==> src/rtl/tag_mem_arbiter.sv <==
// tag_mem_arbiter: front-end controller for the 2**ADDR_W x DATA_W 1w1r tag RAM.
//   After reset it sweeps every entry to INIT_VAL (INIT). It then shares the write
//   port between wr0/wr1 and the read port between rd0/rd1 (RUN). Each port has its
//   own round-robin pointer. A read that would hit the address being written in the
//   same cycle is stalled, so the RAM never sees a same-address read/write.
// Ports:
//   CLK, RST                : clock, asynchronous active-high reset
//   init_done               : high once the init sweep has completed
//   wrN_req/addr/data/mask  : write requests (N = 0,1), wrN_gnt same-cycle grant
//   rdN_req/addr            : read requests (N = 0,1), rdN_gnt same-cycle grant
//   rdN_rvalid, rdata       : read return, one cycle after the grant
//   mem_ce0/a0/d0/we0/wem0  : RAM write port
//   mem_ce1/a1, mem_q1      : RAM read port (q1 valid one cycle after ce1)
//   conflict_cnt            : saturating count of stalled reads
// Optional build macro: TAG_MEM_ARBITER_STATS_EN enables conflict_cnt; when it is
//   undefined conflict_cnt is tied to zero.
module tag_mem_arbiter #(
  parameter int unsigned       ADDR_W   = 13,
  parameter int unsigned       DATA_W   = 4,
  parameter logic [DATA_W-1:0] INIT_VAL = '0
) (
  input  logic              CLK,
  input  logic              RST,
  output logic              init_done,
  input  logic              wr0_req,
  input  logic [ADDR_W-1:0] wr0_addr,
  input  logic [DATA_W-1:0] wr0_data,
  input  logic [DATA_W-1:0] wr0_mask,
  output logic              wr0_gnt,
  input  logic              wr1_req,
  input  logic [ADDR_W-1:0] wr1_addr,
  input  logic [DATA_W-1:0] wr1_data,
  input  logic [DATA_W-1:0] wr1_mask,
  output logic              wr1_gnt,
  input  logic              rd0_req,
  input  logic [ADDR_W-1:0] rd0_addr,
  output logic              rd0_gnt,
  output logic              rd0_rvalid,
  input  logic              rd1_req,
  input  logic [ADDR_W-1:0] rd1_addr,
  output logic              rd1_gnt,
  output logic              rd1_rvalid,
  output logic [DATA_W-1:0] rdata,
  output logic              mem_ce0,
  output logic [ADDR_W-1:0] mem_a0,
  output logic [DATA_W-1:0] mem_d0,
  output logic              mem_we0,
  output logic [DATA_W-1:0] mem_wem0,
  output logic              mem_ce1,
  output logic [ADDR_W-1:0] mem_a1,
  input  logic [DATA_W-1:0] mem_q1,
  output logic [15:0]       conflict_cnt
);

  typedef enum logic {
    ST_INIT = 1'b0,
    ST_RUN  = 1'b1
  } state_e;

  state_e            state_q, state_d;
  logic [ADDR_W-1:0] cnt_q, cnt_d;
  logic              init_done_q, init_done_d;
  logic              wr_ptr_q, wr_ptr_d;
  logic              rd_ptr_q, rd_ptr_d;
  logic              rd0_rvalid_q, rd0_rvalid_d;
  logic              rd1_rvalid_q, rd1_rvalid_d;

  // Arbitration helpers: *_sel = 1 means requester 1 wins
  logic              wr_any, wr_sel;
  logic              rd_any, rd_sel;
  logic [ADDR_W-1:0] wr_addr_sel, rd_addr_sel;
  logic              hazard_c;

  // Round-robin winner selection for both ports
  always_comb begin
    wr_any      = wr0_req | wr1_req;
    wr_sel      = (wr0_req & wr1_req) ? wr_ptr_q : wr1_req;
    wr_addr_sel = wr_sel ? wr1_addr : wr0_addr;
    rd_any      = rd0_req | rd1_req;
    rd_sel      = (rd0_req & rd1_req) ? rd_ptr_q : rd1_req;
    rd_addr_sel = rd_sel ? rd1_addr : rd0_addr;
  end

  // Next-state, grants and RAM port drive
  always_comb begin
    state_d      = state_q;
    cnt_d        = cnt_q;
    init_done_d  = (state_q == ST_RUN);
    wr_ptr_d     = wr_ptr_q;
    rd_ptr_d     = rd_ptr_q;
    rd0_rvalid_d = 1'b0;
    rd1_rvalid_d = 1'b0;
    hazard_c     = 1'b0;
    wr0_gnt      = 1'b0;
    wr1_gnt      = 1'b0;
    rd0_gnt      = 1'b0;
    rd1_gnt      = 1'b0;
    mem_ce0      = 1'b0;
    mem_we0      = 1'b0;
    mem_a0       = '0;
    mem_d0       = '0;
    mem_wem0     = '0;
    mem_ce1      = 1'b0;
    mem_a1       = '0;

    unique case (state_q)
      ST_INIT: begin
        mem_ce0  = 1'b1;
        mem_we0  = 1'b1;
        mem_wem0 = '1;
        mem_d0   = INIT_VAL;
        mem_a0   = cnt_q;
        cnt_d    = cnt_q + ADDR_W'(1);
        if (cnt_q == {ADDR_W{1'b1}}) begin
          state_d = ST_RUN;
        end
      end

      ST_RUN: begin
        if (wr_any) begin
          wr0_gnt  = ~wr_sel;
          wr1_gnt  = wr_sel;
          mem_ce0  = 1'b1;
          mem_we0  = 1'b1;
          mem_a0   = wr_addr_sel;
          mem_d0   = wr_sel ? wr1_data : wr0_data;
          mem_wem0 = wr_sel ? wr1_mask : wr0_mask;
          wr_ptr_d = ~wr_sel;
        end

        // Read stalls (pointer kept) when it targets the address being written
        hazard_c = rd_any & wr_any & (rd_addr_sel == wr_addr_sel);

        if (rd_any && !hazard_c) begin
          rd0_gnt      = ~rd_sel;
          rd1_gnt      = rd_sel;
          mem_ce1      = 1'b1;
          mem_a1       = rd_addr_sel;
          rd0_rvalid_d = ~rd_sel;
          rd1_rvalid_d = rd_sel;
          rd_ptr_d     = ~rd_sel;
        end
      end

      default: state_d = ST_INIT;
    endcase
  end

  // State registers
  always_ff @(posedge CLK or posedge RST) begin
    if (RST) begin
      state_q      <= ST_INIT;
      cnt_q        <= '0;
      init_done_q  <= 1'b0;
      wr_ptr_q     <= 1'b0;
      rd_ptr_q     <= 1'b0;
      rd0_rvalid_q <= 1'b0;
      rd1_rvalid_q <= 1'b0;
    end else begin
      state_q      <= state_d;
      cnt_q        <= cnt_d;
      init_done_q  <= init_done_d;
      wr_ptr_q     <= wr_ptr_d;
      rd_ptr_q     <= rd_ptr_d;
      rd0_rvalid_q <= rd0_rvalid_d;
      rd1_rvalid_q <= rd1_rvalid_d;
    end
  end

  assign init_done  = init_done_q;
  assign rd0_rvalid = rd0_rvalid_q;
  assign rd1_rvalid = rd1_rvalid_q;
  // RAM output already carries the one-cycle read latency
  assign rdata      = mem_q1;

`ifdef TAG_MEM_ARBITER_STATS_EN
  logic [15:0] conflict_cnt_q, conflict_cnt_d;

  // Saturating stalled-read counter
  always_comb begin
    conflict_cnt_d = conflict_cnt_q;
    if (hazard_c && (conflict_cnt_q != 16'hFFFF)) begin
      conflict_cnt_d = conflict_cnt_q + 16'd1;
    end
  end

  always_ff @(posedge CLK or posedge RST) begin
    if (RST) begin
      conflict_cnt_q <= 16'd0;
    end else begin
      conflict_cnt_q <= conflict_cnt_d;
    end
  end

  assign conflict_cnt = conflict_cnt_q;
`else
  assign conflict_cnt = 16'h0000;
`endif

endmodule
==> config.mk <==
export PLATFORM = ihp-sg13g2
export DESIGN_NAME = tag_mem_arbiter
export DESIGN_NICKNAME = d
export VERILOG_FILES = /design/src/rtl/tag_mem_arbiter.sv
export SDC_FILE = /design/constraint.sdc
export NUM_CORES = 1
export LEC_CHECK = 0
export BUFFER_PORTS_ARGS = -buffer_cell sg13g2_buf_4
export CAP_MARGIN = 20
export CORE_ASPECT_RATIO = 0.9
export CORE_MARGIN = 22
export CORE_UTILIZATION = 51
export CTS_CLUSTER_SIZE = 7
export DETAILED_ROUTE_END_ITERATION = 8
export PLACE_DENSITY = 0.85
export SLEW_MARGIN = 10
export SYNTH_ARGS = -nofsm -noshare
export SYNTH_HDL_FRONTEND = slang
export SYNTH_SLANG_ARGS = --single-unit
==> constraint.sdc <==
create_clock -name CLK -period 2.55 [get_ports CLK]
set_clock_uncertainty 0.1 [all_clocks]
set_input_delay 0.3825 -clock CLK [delete_from_list [all_inputs] [get_ports CLK]]
set_output_delay 0.3825 -clock CLK [all_outputs]
set_load 0.01 [all_outputs]
# Yosys cells after proc, flatten, opt, wreduce, memory -nomap -nowiden
# Cells that the tools add are included.
[word_totals]
register_bits = 19
latch_bits = 0
ramBits = 0
romBits = 0
out_inout_bits = 64
wordCells = 51
memories = 0
[classes]
add_sub_neg = 1
mul = 0
n_div = 0
magnitude_cmp = 0
eq_ne = 2
shifts = 0
muxes = 28
n_bitwise = 9
reduce_logical = 4
[op_table]
columns = ["op", "n"]
rows = [
  ["13-bit 2-to-1 mux", 5],
  ["13-bit one-hot mux with 2 select lines", 1],
  ["4-bit 2-to-1 mux", 4],
  ["4-bit one-hot mux with 2 select lines", 2],
  ["1-bit 2-to-1 mux", 15],
  ["13-bit by 1-bit adder with 13-bit output, second input constant", 1],
  ["13-bit equality test", 1],
  ["13-bit equality test, second input constant", 1],
  ["1-bit bitwise AND", 4],
  ["2-bit AND reduction", 2],
  ["1-bit NOT", 3],
  ["1-bit bitwise OR", 2],
  ["1-bit one-hot mux with 2 select lines", 1],
  ["1-bit logical AND", 1],
  ["1-bit logical NOT", 1],
]

# Logic depth before layout (Yosys ltp)
# Gate-level depths: netlist of run 1.
[depth]
word_depth = 9
depth_mapped = 10

# Worst setup path before layout of run 1
# Ideal clock, no wire load.
[synth_path]
path_type = "in2out"
from = "input wr0_req"
to = "output mem_a1[10]"
t_arrival_ns = 1.572
required_ns = 2.068
setup_slack_ns = 0.496
path_stages = 9
n_path_buf = 2
cell_sequence = "buf_8 -> nor2b_2 -> nor2_2 -> buf_8 -> mux2_1 -> xor2_1 -> nor4_2 -> a21oi_2 -> and2_1"
[synth_between]
elab_chain_cells = 9
[synth_lines]
columns = ["item", "line", "text"]
rows = [
  ["start: declaration", "25", "input logic wr0_req,"],
  ["1-bit bitwise AND", "77", "wr_sel = (wr0_req & wr1_req) ? wr_ptr_q : wr1_req;"],
  ["1-bit 2-to-1 mux", "77", ""],
  ["13-bit 2-to-1 mux", "78", "wr_addr_sel = wr_sel ? wr1_addr : wr0_addr;"],
  ["13-bit equality test", "132", "hazard_c = rd_any & wr_any & (rd_addr_sel == wr_addr_sel);"],
  ["1-bit bitwise AND (*)", "132", ""],
  ["1-bit logical NOT (*)", "134", "if (rd_any && !hazard_c) begin"],
  ["1-bit logical AND (*)", "134", ""],
  ["13-bit 2-to-1 mux (*)", "134", ""],
  ["13-bit 2-to-1 mux (*)", "106", "unique case (state_q)"],
  ["end: declaration", "50", "output logic [ADDR_W-1:0] mem_a1,"],
]
# Every way passes the cells marked *; elsewhere a longest branch is shown, timed or not.

# Worst setup path in the final report of run 1
[layout_path]
from = "register rd_ptr_q"
to = "output mem_a1[11]"
[layout_between]
elab_chain_cells = 8
[layout_lines]
columns = ["item", "line", "text"]
rows = [
  ["start: declaration", "64", "logic rd_ptr_q, rd_ptr_d;"],
  ["start signal: assignment", "164", "rd_ptr_q <= rd_ptr_d;"],
  ["1-bit 2-to-1 mux (*)", "80", "rd_sel = (rd0_req & rd1_req) ? rd_ptr_q : rd1_req;"],
  ["13-bit 2-to-1 mux (*)", "81", "rd_addr_sel = rd_sel ? rd1_addr : rd0_addr;"],
  ["13-bit equality test", "132", ""],
  ["1-bit bitwise AND", "132", ""],
  ["1-bit logical NOT", "134", ""],
  ["1-bit logical AND", "134", ""],
  ["13-bit 2-to-1 mux (*)", "134", ""],
  ["13-bit 2-to-1 mux (*)", "106", ""],
]
# Marks and branches as above.

==> results_dict.tcl, run 1 <==
set metrics [dict create \
    relSlewSlack_pct 83.8 \
    hold_path.startpoint "cnt_q[9]" \
    grt_pass1_vias 2805 \
    tightest_slew_ns 0.405 \
    rows 21 \
    fp.dieArea_sq_um 17500 \
    grt_max_degree 9 \
    timing.fmax_mhz 417 \
    antenna_left 0 \
    crit_top_cell "buf_1" \
    io_buffers 117 \
    wl_metal2_mm 6.31 \
    hp-class "flop to flop" \
    cts_tree "built" \
    fp.dieW_microns 137 \
    rsz0062_at_grt "no" \
    drv_fanout 0 \
    min_path_cells 1 \
    rr_endpoint "rd_ptr_q" \
    post-route-period-util_pct 94.0 \
    crit_arrival_ns 1.92 \
    most-common-layout-cells "123 x buf_4, 36 x nand3_1, 32 x a221oi_1, 32 x buf_1, 28 x a21oi_1" \
    wl_per_cell_microns 29.5 \
    tns_ns 0 \
    yosysSeqAreaShare_pct 23.4 \
    core_area_sq_um 7350 \
    io_pins 142 \
    initial_core_util_pct 54.1 \
    dp_hpwl_mm 11.2 \
    slowest_delay_ns 0.28 \
    synth_area_sq_um 3980 \
    finalWirelength_mm 13.0 \
    wl_metal4_microns 509 \
    drc_errors 0 \
    vdd_drop_max_mv 1.54 \
    dr.first_iter.drc_count 141 \
    cts_root_buf "buf_4" \
    grt_util_all_layers_pct 9.96 \
    path_cells "nand2b_2 > buf_1 > buf_1 > and3_1 > a221oi_1 > nor4_1 > and4_1 > buf_1 > a221oi_1 > buf_4" \
    overflow 0 \
    p_per_area_nw_per_um2 124 \
    outcome "finished clean" \
    cts.sinks 19 \
    postSynthCellCount 312 \
    critPathMaxFanout 8 \
    antenna_found_initial 0 \
    globalplace.congestion 0.609 \
    holdPathEnd "cnt_q[9]" \
    synth_top_area_cell "dfrbpq_1" \
    worstSetupPathType "flop to primary output" \
    tap_cells 0 \
    synth_top_area_share_pct 23.4 \
    yosys_warnings 1 \
    clockBufferDepth 2 \
    hold_violations 0 \
    diodes 0 \
    timing.final.max_slew_violations 0 \
    synthesis.area_per_instance_sq_um 12.7 \
    reg2reg_depth 10 \
    drt_pass1_iterations 6 \
    die_y_microns 128 \
    startpoint_type "flop" \
    syn_to_final_growth_pct 43.1 \
    fin_nets 520 \
    cts_buffers 5 \
    setup-violations-final 0 \
    vias 2788 \
    ys_top_cells_by_area "dfrbpq_1 23%, a221oi_1 12%, nand3_1 8.2%" \
    timing.final.crit_period_ns 2.40 \
    synth.distinct_cells 36 \
    grt_pass1_wl_mm 19.3 \
    worst_skew_pair.late_latency_ns 0.19 \
    reg2reg_slack_ns 0.73 \
    ys_ff_latch 19 \
    p_total_mw 0.706 \
    htreeDepth 2 \
    worstPathRequired_ns 2.07 \
    critical_path.endpoint_type "primary output" \
    p_leak_nw 152 \
    cp_slowest_cell "and4_1" \
    drive_above_1_share_pct 31.1 \
    regToRegStartpoint "wr_ptr_q" \
    mostFrequentLayoutCell "buf_4" \
    vias_per_cell 6.32 \
    wl_metal3_mm 6.19 \
    clkSlewWorstSetupHoldPaths_ns 0.05 \
    cap_violations 0 \
]
[power breakdown]
part	switching, mW	total (mW)	internal [mW]
combinational	0.0801	0.169	0.0888
clock	0.0726	0.146	0.0733
sequential	0	0.391	0.391
total	0.153	0.706	0.554
[logic make-up (layout without fill, tap and decap cells)]
kind of cell / count (synthesis) / count (layout) / synth area share, %
AO/OA/AOI/OAI: 98 / 98 / 27.9
XOR/XNOR: 15 / 15 / 5.48
buffers and inverters: 64 / 178 / 14.3
flip-flops: 19 / 19 / 23.4
multiplexers: 4 / 4 / 1.83
other: 1 / 16 / 0.183
AND/OR/NAND/NOR: 111 / 111 / 26.9
[registers in the layout, summed over array words and instances (netlist names)]
| register | cells |
|---|---|
| wr_ptr_q | 1 |
| rd_ptr_q | 1 |
| cnt_q | 13 |
| rd0_rvalid | 1 |
| init_done | 1 |
| rd1_rvalid | 1 |
| init_done_d | 1 |
[synthesized netlist by cell type]
cell	number
buf_2	5
nand2b_2	2
nand3b_1	3
nor2b_1	1
xor2_1	7
nor3_1	1
o21ai_1	26
nor4_2	1
inv_2	1
a21o_1	11
nor2_1	6
buf_8	7
and4_1	2
nand2_1	26
nor2_2	1
mux2_1	4
and2_1	3
and3_1	10
xnor2_1	8
dfrbpq_1	19
or2_1	2
nand4_1	4
nand3_1	36
a21oi_2	1
inv_4	1
tielo	1
or4_1	1
a221oi_1	32
nor2b_2	2
nor4_1	5
nand2b_1	3
buf_4	1
a21oi_1	28
buf_1	33
or3_1	2
inv_1	16
[worst max path at each step]
| stage | start | endpoint | slack [ns] | cells past startpoint |
|---|---|---|---|---|
| global route | rd_ptr_q | mem_a1[11] | 0.05 | 10 |
| floorplan | wr0_req | mem_a1[10] | 0.50 | 9 |
| detailed placement | rd0_req | mem_a1[11] | 0.15 | 10 |
| global placement | wr0_req | mem_a1[8] | 0.17 | 10 |
| finish | rd_ptr_q | mem_a1[11] | 0.15 | 10 |
| CTS | rd_ptr_q | mem_a1[11] | 0.12 | 9 |
[metrics by stage]
step                      cell area [sq um]  setup slack, ns  utilization [%]  hold WS (ns)  instances
after global routing                   5690           0.0523             77.4         0.213        441
final                                  5690            0.152             77.4         0.197        441
after CTS                              5660            0.123             77.0         0.196        439
after global placement                 5580            0.174             75.9         0.172        433
after floorplan                        4080            0.496                -         0.151        327
after detailed placement               5580            0.147             75.9         0.175        433
[timing repair]
item                                    CTS  global route
hold buffers                              0             0
gates resized for setup                   0             2
endpoints found under the setup margin    0            13
endpoints found under the hold margin     0             0
setup buffers                             0             2
[critical path, delay by kind of cell, from the launching register on]
family / cells / cell delay (ns)
DFF: 1 / 0.23
and+or+nand+nor: 4 / 0.79
buffers and inverters: 4 / 0.56
AOI/OAI and AO/OA: 2 / 0.14
[layer usage]
metal   global-route usage, %  vias to the layer above  share of wire (%)
Metal3                   16.5                      121                 48
Metal2                   24.4                     1280                 48
Metal1                      -                     1385                  -
Metal5                      0                        -              0.054
Metal4                      0                        2                3.9
[layout make-up]
cell class | instances | area, sq um
tie cells | 16 | 116
flip-flops and latches | 19 | 931
clock buffers | 5 | 72.6
fillers | 330 | 1660
inverters | 18 | 105
multi-input cells | 228 | 2480
repair buffers | 154 | 1980
clock inverters | 1 | 5.44
No activity file was read; power rests on OpenSTA's default activity.
==> run 2, diff against run 1 <==
--- a/config.mk
+++ b/config.mk
@@ -12,7 +12,7 @@
 export CORE_UTILIZATION = 51
 export CTS_CLUSTER_SIZE = 7
 export DETAILED_ROUTE_END_ITERATION = 8
-export PLACE_DENSITY = 0.85
+export PLACE_DENSITY = 0.91
 export SLEW_MARGIN = 10
 export SYNTH_ARGS = -nofsm -noshare
 export SYNTH_HDL_FRONTEND = slang
==> results_dict.tcl, run 2 (synthesis gave the netlist of run 1 again) <==
set metrics [dict create \
    wl_per_cell_microns 30.3 \
    finalWirelength_mm 13.4 \
    rsz0062_at_grt "no" \
    relSlewSlack_pct 85.0 \
    initial_core_util_pct 54.1 \
    setup-violations-final 0 \
    io_buffers 117 \
    timing.final.crit_period_ns 2.46 \
    placed_area_sq_um 5600 \
    grt_max_degree 9 \
    min_path_cells 1 \
    largest_reg_flops 13 \
    grt_util_all_layers_pct 10.1 \
    fin_nets 520 \
    post-route-period-util_pct 96.3 \
    swShare_pct 21.4 \
    clockPowerShare_pct 20.1 \
    drive_above_1_share_pct 31.1 \
    fp.dieW_microns 137 \
    tightest_slew_ns 0.377 \
    worst_skew_pair.late_latency_ns 0.19 \
    dp_hpwl_mm 11.5 \
    regMostFlops "cnt_q" \
    worstSetupPathType "input pin to primary output" \
    vias 2834 \
    globalplace.congestion 0.621 \
    dp_cells 435 \
    cts.sinks 19 \
    worstPathRequired_ns 2.07 \
    grt_pass1_wl_mm 19.9 \
    crit_arrival_ns 1.97 \
    vias_per_cell 6.43 \
    syn_to_final_growth_pct 42.8 \
    drt_pass1_iterations 4 \
    rows 21 \
    timing.fmax_mhz 407 \
    fp.dieArea_sq_um 17500 \
    timing.final.max_slew_violations 0 \
    mostFrequentLayoutCell "buf_4" \
    dr.first_iter.drc_count 166 \
    hold_violations 0 \
    cap_violations 0 \
    clkSlewWorstSetupHoldPaths_ns 0.04 \
    grt_pass1_vias 2829 \
    tap_cells 0 \
    core_area_sq_um 7350 \
    antenna_found_initial 0 \
    drv_fanout 0 \
    clockBufferDepth 2 \
    p_leak_nw 153 \
    p_per_area_nw_per_um2 124 \
    cts_root_buf "buf_4" \
    internal-power_mw 0.553 \
    htreeDepth 2 \
    startpoint_type "input pin" \
    die_y_microns 128 \
    reg2reg_depth 8 \
    hp-class "flop to flop" \
    outcome "finished clean" \
    design_area_sq_um 5680 \
    diodes 0 \
    seqPwrFrac_pct 55.6 \
    io_pins 142 \
    hold_slack_ns 0.202 \
    pwr-share-comb_pct 24.3 \
    tns_ns 0 \
    critical_path.endpoint_type "primary output" \
    critPathMaxFanout 8 \
    cts_tree "built" \
    fin_cells 441 \
    most-common-layout-cells "122 x buf_4, 36 x nand3_1, 32 x a221oi_1, 32 x buf_1, 28 x a21oi_1" \
    overflow 0 \
    cts_setup_buffers 0 \
    drc_errors 0 \
    cts_buffers 5 \
    antenna_left 0 \
    switching_power_mw 0.151 \
    vdd_drop_max_mv 0.969 \
]
==> run 2: cell count changes in the layout (fill, tap and decap cells not counted) <==
cell / delta
and4_1: -1
and4_2: +1
buf_2: +1
buf_4: -1
nor4_1: +1
nor4_2: -1
==> run 2: area by class of cell <==
class / instances / area (sq um)
multi-input combinational: 228 / 2470
timing repair buffer: 154 / 1980
fill: 343 / 1680
sequential: 19 / 931
tie: 16 / 116
inverter: 18 / 105
clock buffer: 5 / 72.6
clock inverter: 1 / 5.44
==> run 2: power by group through the flow <==
stage	logic (mW)	registers (mW)	clock network [mW]
2_1_floorplan	0.0909	0.396	0
3_3_place_gp	0.160	0.396	0
3_5_place_dp	0.165	0.396	0
4_1_cts	0.166	0.391	0.144
5_1_grt	0.182	0.391	0.158
6_report	0.171	0.392	0.142
==> run 2: layer usage <==
layer   track usage (%)  up-vias  routed length, microns
Metal2             24.7     1289                    6230
Metal3             16.3      156                    6240
Metal1                -     1378                       -
Metal4            0.468       11                     783
Metal5            0.241        -                     119
==> run 2: what timing repair did <==
item / 4_1_cts / 5_1_grt
setup endpoints to repair: 0 / 4
hold buffers: 0 / 0
gates resized for setup: 0 / 1
endpoints found under the hold margin: 0 / 0
==> run 2: worst paths after layout <==
kind | end | slack [ns] | from
max reg2reg | rd_ptr_q | 0.72 | rd_ptr_q
min in group asynchronous | wr_ptr_q | 0.41 | RST
max | mem_a1[7] | 0.09 | wr0_req
min | cnt_q[9] | 0.20 | cnt_q[9]
min reg2reg | cnt_q[9] | 0.20 | cnt_q[9]
max in group asynchronous | cnt_q[8] | 1.49 | RST
==> run 2: worst max-delay path: stages <==
cell and delay (ns):
buf_4 0.07, nor2b_2 0.10, nor2_2 0.17, buf_2 0.18, mux2_1 0.21, xor2_1 0.13
nor4_2 0.24, buf_1 0.25, a221oi_1 0.13, buf_4 0.11
==> run 2: stage by stage <==
stage / utilization, % / total power [mW] / setup WS, ns
6_report: 77.2 / 0.705 / 0.0940
5_1_grt: 77.2 / 0.731 / 0.00273
4_1_cts: 77.2 / 0.702 / 0.120
3_5_place_dp: 76.1 / 0.561 / 0.128
3_3_place_gp: 76.1 / 0.556 / 0.182
2_1_floorplan: - / 0.487 / 0.496
==> run 3, diff against run 2 <==
--- a/config.mk
+++ b/config.mk
@@ -7,12 +7,11 @@
 export LEC_CHECK = 0
 export BUFFER_PORTS_ARGS = -buffer_cell sg13g2_buf_4
 export CAP_MARGIN = 20
-export CORE_ASPECT_RATIO = 0.9
 export CORE_MARGIN = 22
-export CORE_UTILIZATION = 51
+export CORE_UTILIZATION = 48
 export CTS_CLUSTER_SIZE = 7
 export DETAILED_ROUTE_END_ITERATION = 8
-export PLACE_DENSITY = 0.91
+export PLACE_DENSITY = 0.86
 export SLEW_MARGIN = 10
 export SYNTH_ARGS = -nofsm -noshare
 export SYNTH_HDL_FRONTEND = slang
==> constraint.sdc (replaced) <==
create_clock -name CLK -period 2.3 [get_ports CLK]
set_clock_uncertainty 0.1 [all_clocks]
set_input_delay 0.345 -clock CLK [delete_from_list [all_inputs] [get_ports CLK]]
set_output_delay 0.345 -clock CLK [all_outputs]
set_load 0.01 [all_outputs]
==> results_dict.tcl, run 3 (synthesis gave the netlist of run 1 again) <==
set metrics [dict create \
    p_total_mw 0.781 \
    slowest_delay_ns 0.22 \
    drc_errors 0 \
    fin_nets 529 \
    vdd_drop_max_mv 1.69 \
    die_y_microns 135 \
    fp.dieW_microns 135 \
    dp_hpwl_mm 11.4 \
    critical_path.endpoint_type "primary output" \
    cts_root_buf "buf_4" \
    wl_metal4_microns 692 \
    outcome "finished clean" \
    grt_pass1_vias 2773 \
    worst_skew_pair.late_latency_ns 0.19 \
    fin_cells 450 \
    p_per_area_nw_per_um2 134 \
    grt_max_degree 9 \
    core_area_sq_um 7890 \
    tightest_slew_ns 0.308 \
    initial_core_util_pct 50.4 \
    wl_metal2_mm 6.60 \
    placed_area_sq_um 5660 \
    path_cells "nand2b_2 > buf_4 > buf_1 > and3_1 > a221oi_1 > nor4_1 > and4_1 > buf_2 > a21oi_2 > and2_1 > buf_4" \
    cp_slowest_cell "dfrbpq_2" \
    clockPowerShare_pct 20.1 \
    timing.final.crit_period_ns 2.20 \
    crit_top_cell "buf_4" \
    tns_ns 0 \
    startpoint_type "flop" \
    setup-violations-final 0 \
    crit_arrival_ns 1.75 \
    switching_power_mw 0.164 \
    grt_pass1_wl_mm 19.5 \
    timing.fmax_mhz 455 \
    largest_reg_flops 13 \
    regMostFlops "cnt_q" \
    drt_pass1_iterations 4 \
    fp.dieArea_sq_um 18200 \
    htreeDepth 2 \
    timing.final.max_slew_violations 0 \
    most-common-layout-cells "127 x buf_4, 36 x nand3_1, 32 x a221oi_1, 30 x buf_1, 28 x a21oi_1" \
    internal-power_mw 0.617 \
    clockBufferDepth 2 \
    routed.top_layer "Metal5" \
    cts.sinks 19 \
    post-route-period-util_pct 95.5 \
    seqPwrFrac_pct 55.6 \
    setup_ws_ns 0.103 \
    critical_path_buf_inv_count 4 \
    critPathMaxFanout 7 \
    grt_util_all_layers_pct 9.76 \
    drv_fanout 0 \
    vias 2805 \
    wl_per_cell_microns 29.2 \
    syn_to_final_growth_pct 47.1 \
    relSlewSlack_pct 87.7 \
    final_util_pct 74.1 \
    io_buffers 117 \
    antenna_found_initial 0 \
    worstSetupPathType "flop to primary output" \
    finalWirelength_mm 13.1 \
    dr.first_iter.drc_count 180 \
    overflow 0 \
    antenna_left 0 \
    cts_tree "built" \
    swShare_pct 21.0 \
    worstPathRequired_ns 1.86 \
    mostFrequentLayoutCell "buf_4" \
    hp-class "flop to flop" \
    dp_cells 437 \
    diodes 0 \
    dp_slack_ns 0.0755 \
    io_pins 142 \
    hold_violations 0 \
    cap_violations 0 \
    rsz0062_at_grt "no" \
    tap_cells 0 \
    hold_slack_ns 0.187 \
    wl_metal3_mm 5.84 \
    p_leak_nw 179 \
    cts_buffers 5 \
    clkSlewWorstSetupHoldPaths_ns 0.04 \
    vias_per_cell 6.23 \
    drive_above_1_share_pct 33.3 \
    rows 23 \
    globalplace.congestion 0.616 \
    critPathTopFamily "simple AND/OR/NAND/NOR gates" \
    design_area_sq_um 5850 \
    pwr-share-comb_pct 24.4 \
]
run 3: cell types whose count changed in the layout (fill, tap and decap cells not counted), sizes merged:
cell  before  now
buf      159  168
run 3: area by class of cell:
class,count,area [sq um]
Clock buffer,5,72.6
Inverter,18,105
Timing Repair Buffer,163,2130
Sequential cell,19,933
Fill cell,373,2040
Clock inverter,1,5.44
Tie cell,16,116
Multi-Input combinational cell,228,2480
run 3: path summary, 6_finish.rpt:
kind	from	endpoint	slack, ns	depth (start not counted)
max	rd_ptr_q	mem_a1[2]	0.10	11
min	cnt_q[0]	cnt_q[0]	0.19	1
max reg2reg	rd_ptr_q	rd_ptr_q	0.59	10
min reg2reg	cnt_q[0]	cnt_q[0]	0.19	1
max in group asynchronous	RST	cnt_q[11]	1.46	3
min in group asynchronous	RST	init_done	0.33	2
run 3: routing by layer:
layer | vias to the layer above | track usage, %
Metal4 | 2 | 0
Metal1 | 1406 | -
Metal5 | - | 0
Metal2 | 1273 | 25.0
Metal3 | 124 | 15.3
run 3: repair_timing:
action	4_1_cts	5_1_grt
endpoints found under the setup margin	0	15
setup buffers	0	7
hold buffers	0	0
resized for setup	0	11
run 3: power by group through the flow:
stage	Combinational, mW	Clock (mW)	Sequential, mW
finish	0.190	0.157	0.434
detailed placement	0.183	0	0.439
global placement	0.179	0	0.439
floorplan	0.101	0	0.439
CTS	0.183	0.161	0.434
global route	0.206	0.174	0.434
run 3: worst reg2reg max path, stage by stage, from the launching register on:
cell,delay (ns)
dfrbpq_2,0.22
nand2b_2,0.12
buf_4,0.12
buf_1,0.11
and3_1,0.13
a221oi_1,0.04
nor4_1,0.21
and4_1,0.22
buf_2,0.13
a21oi_1,0.07
or3_1,0.13
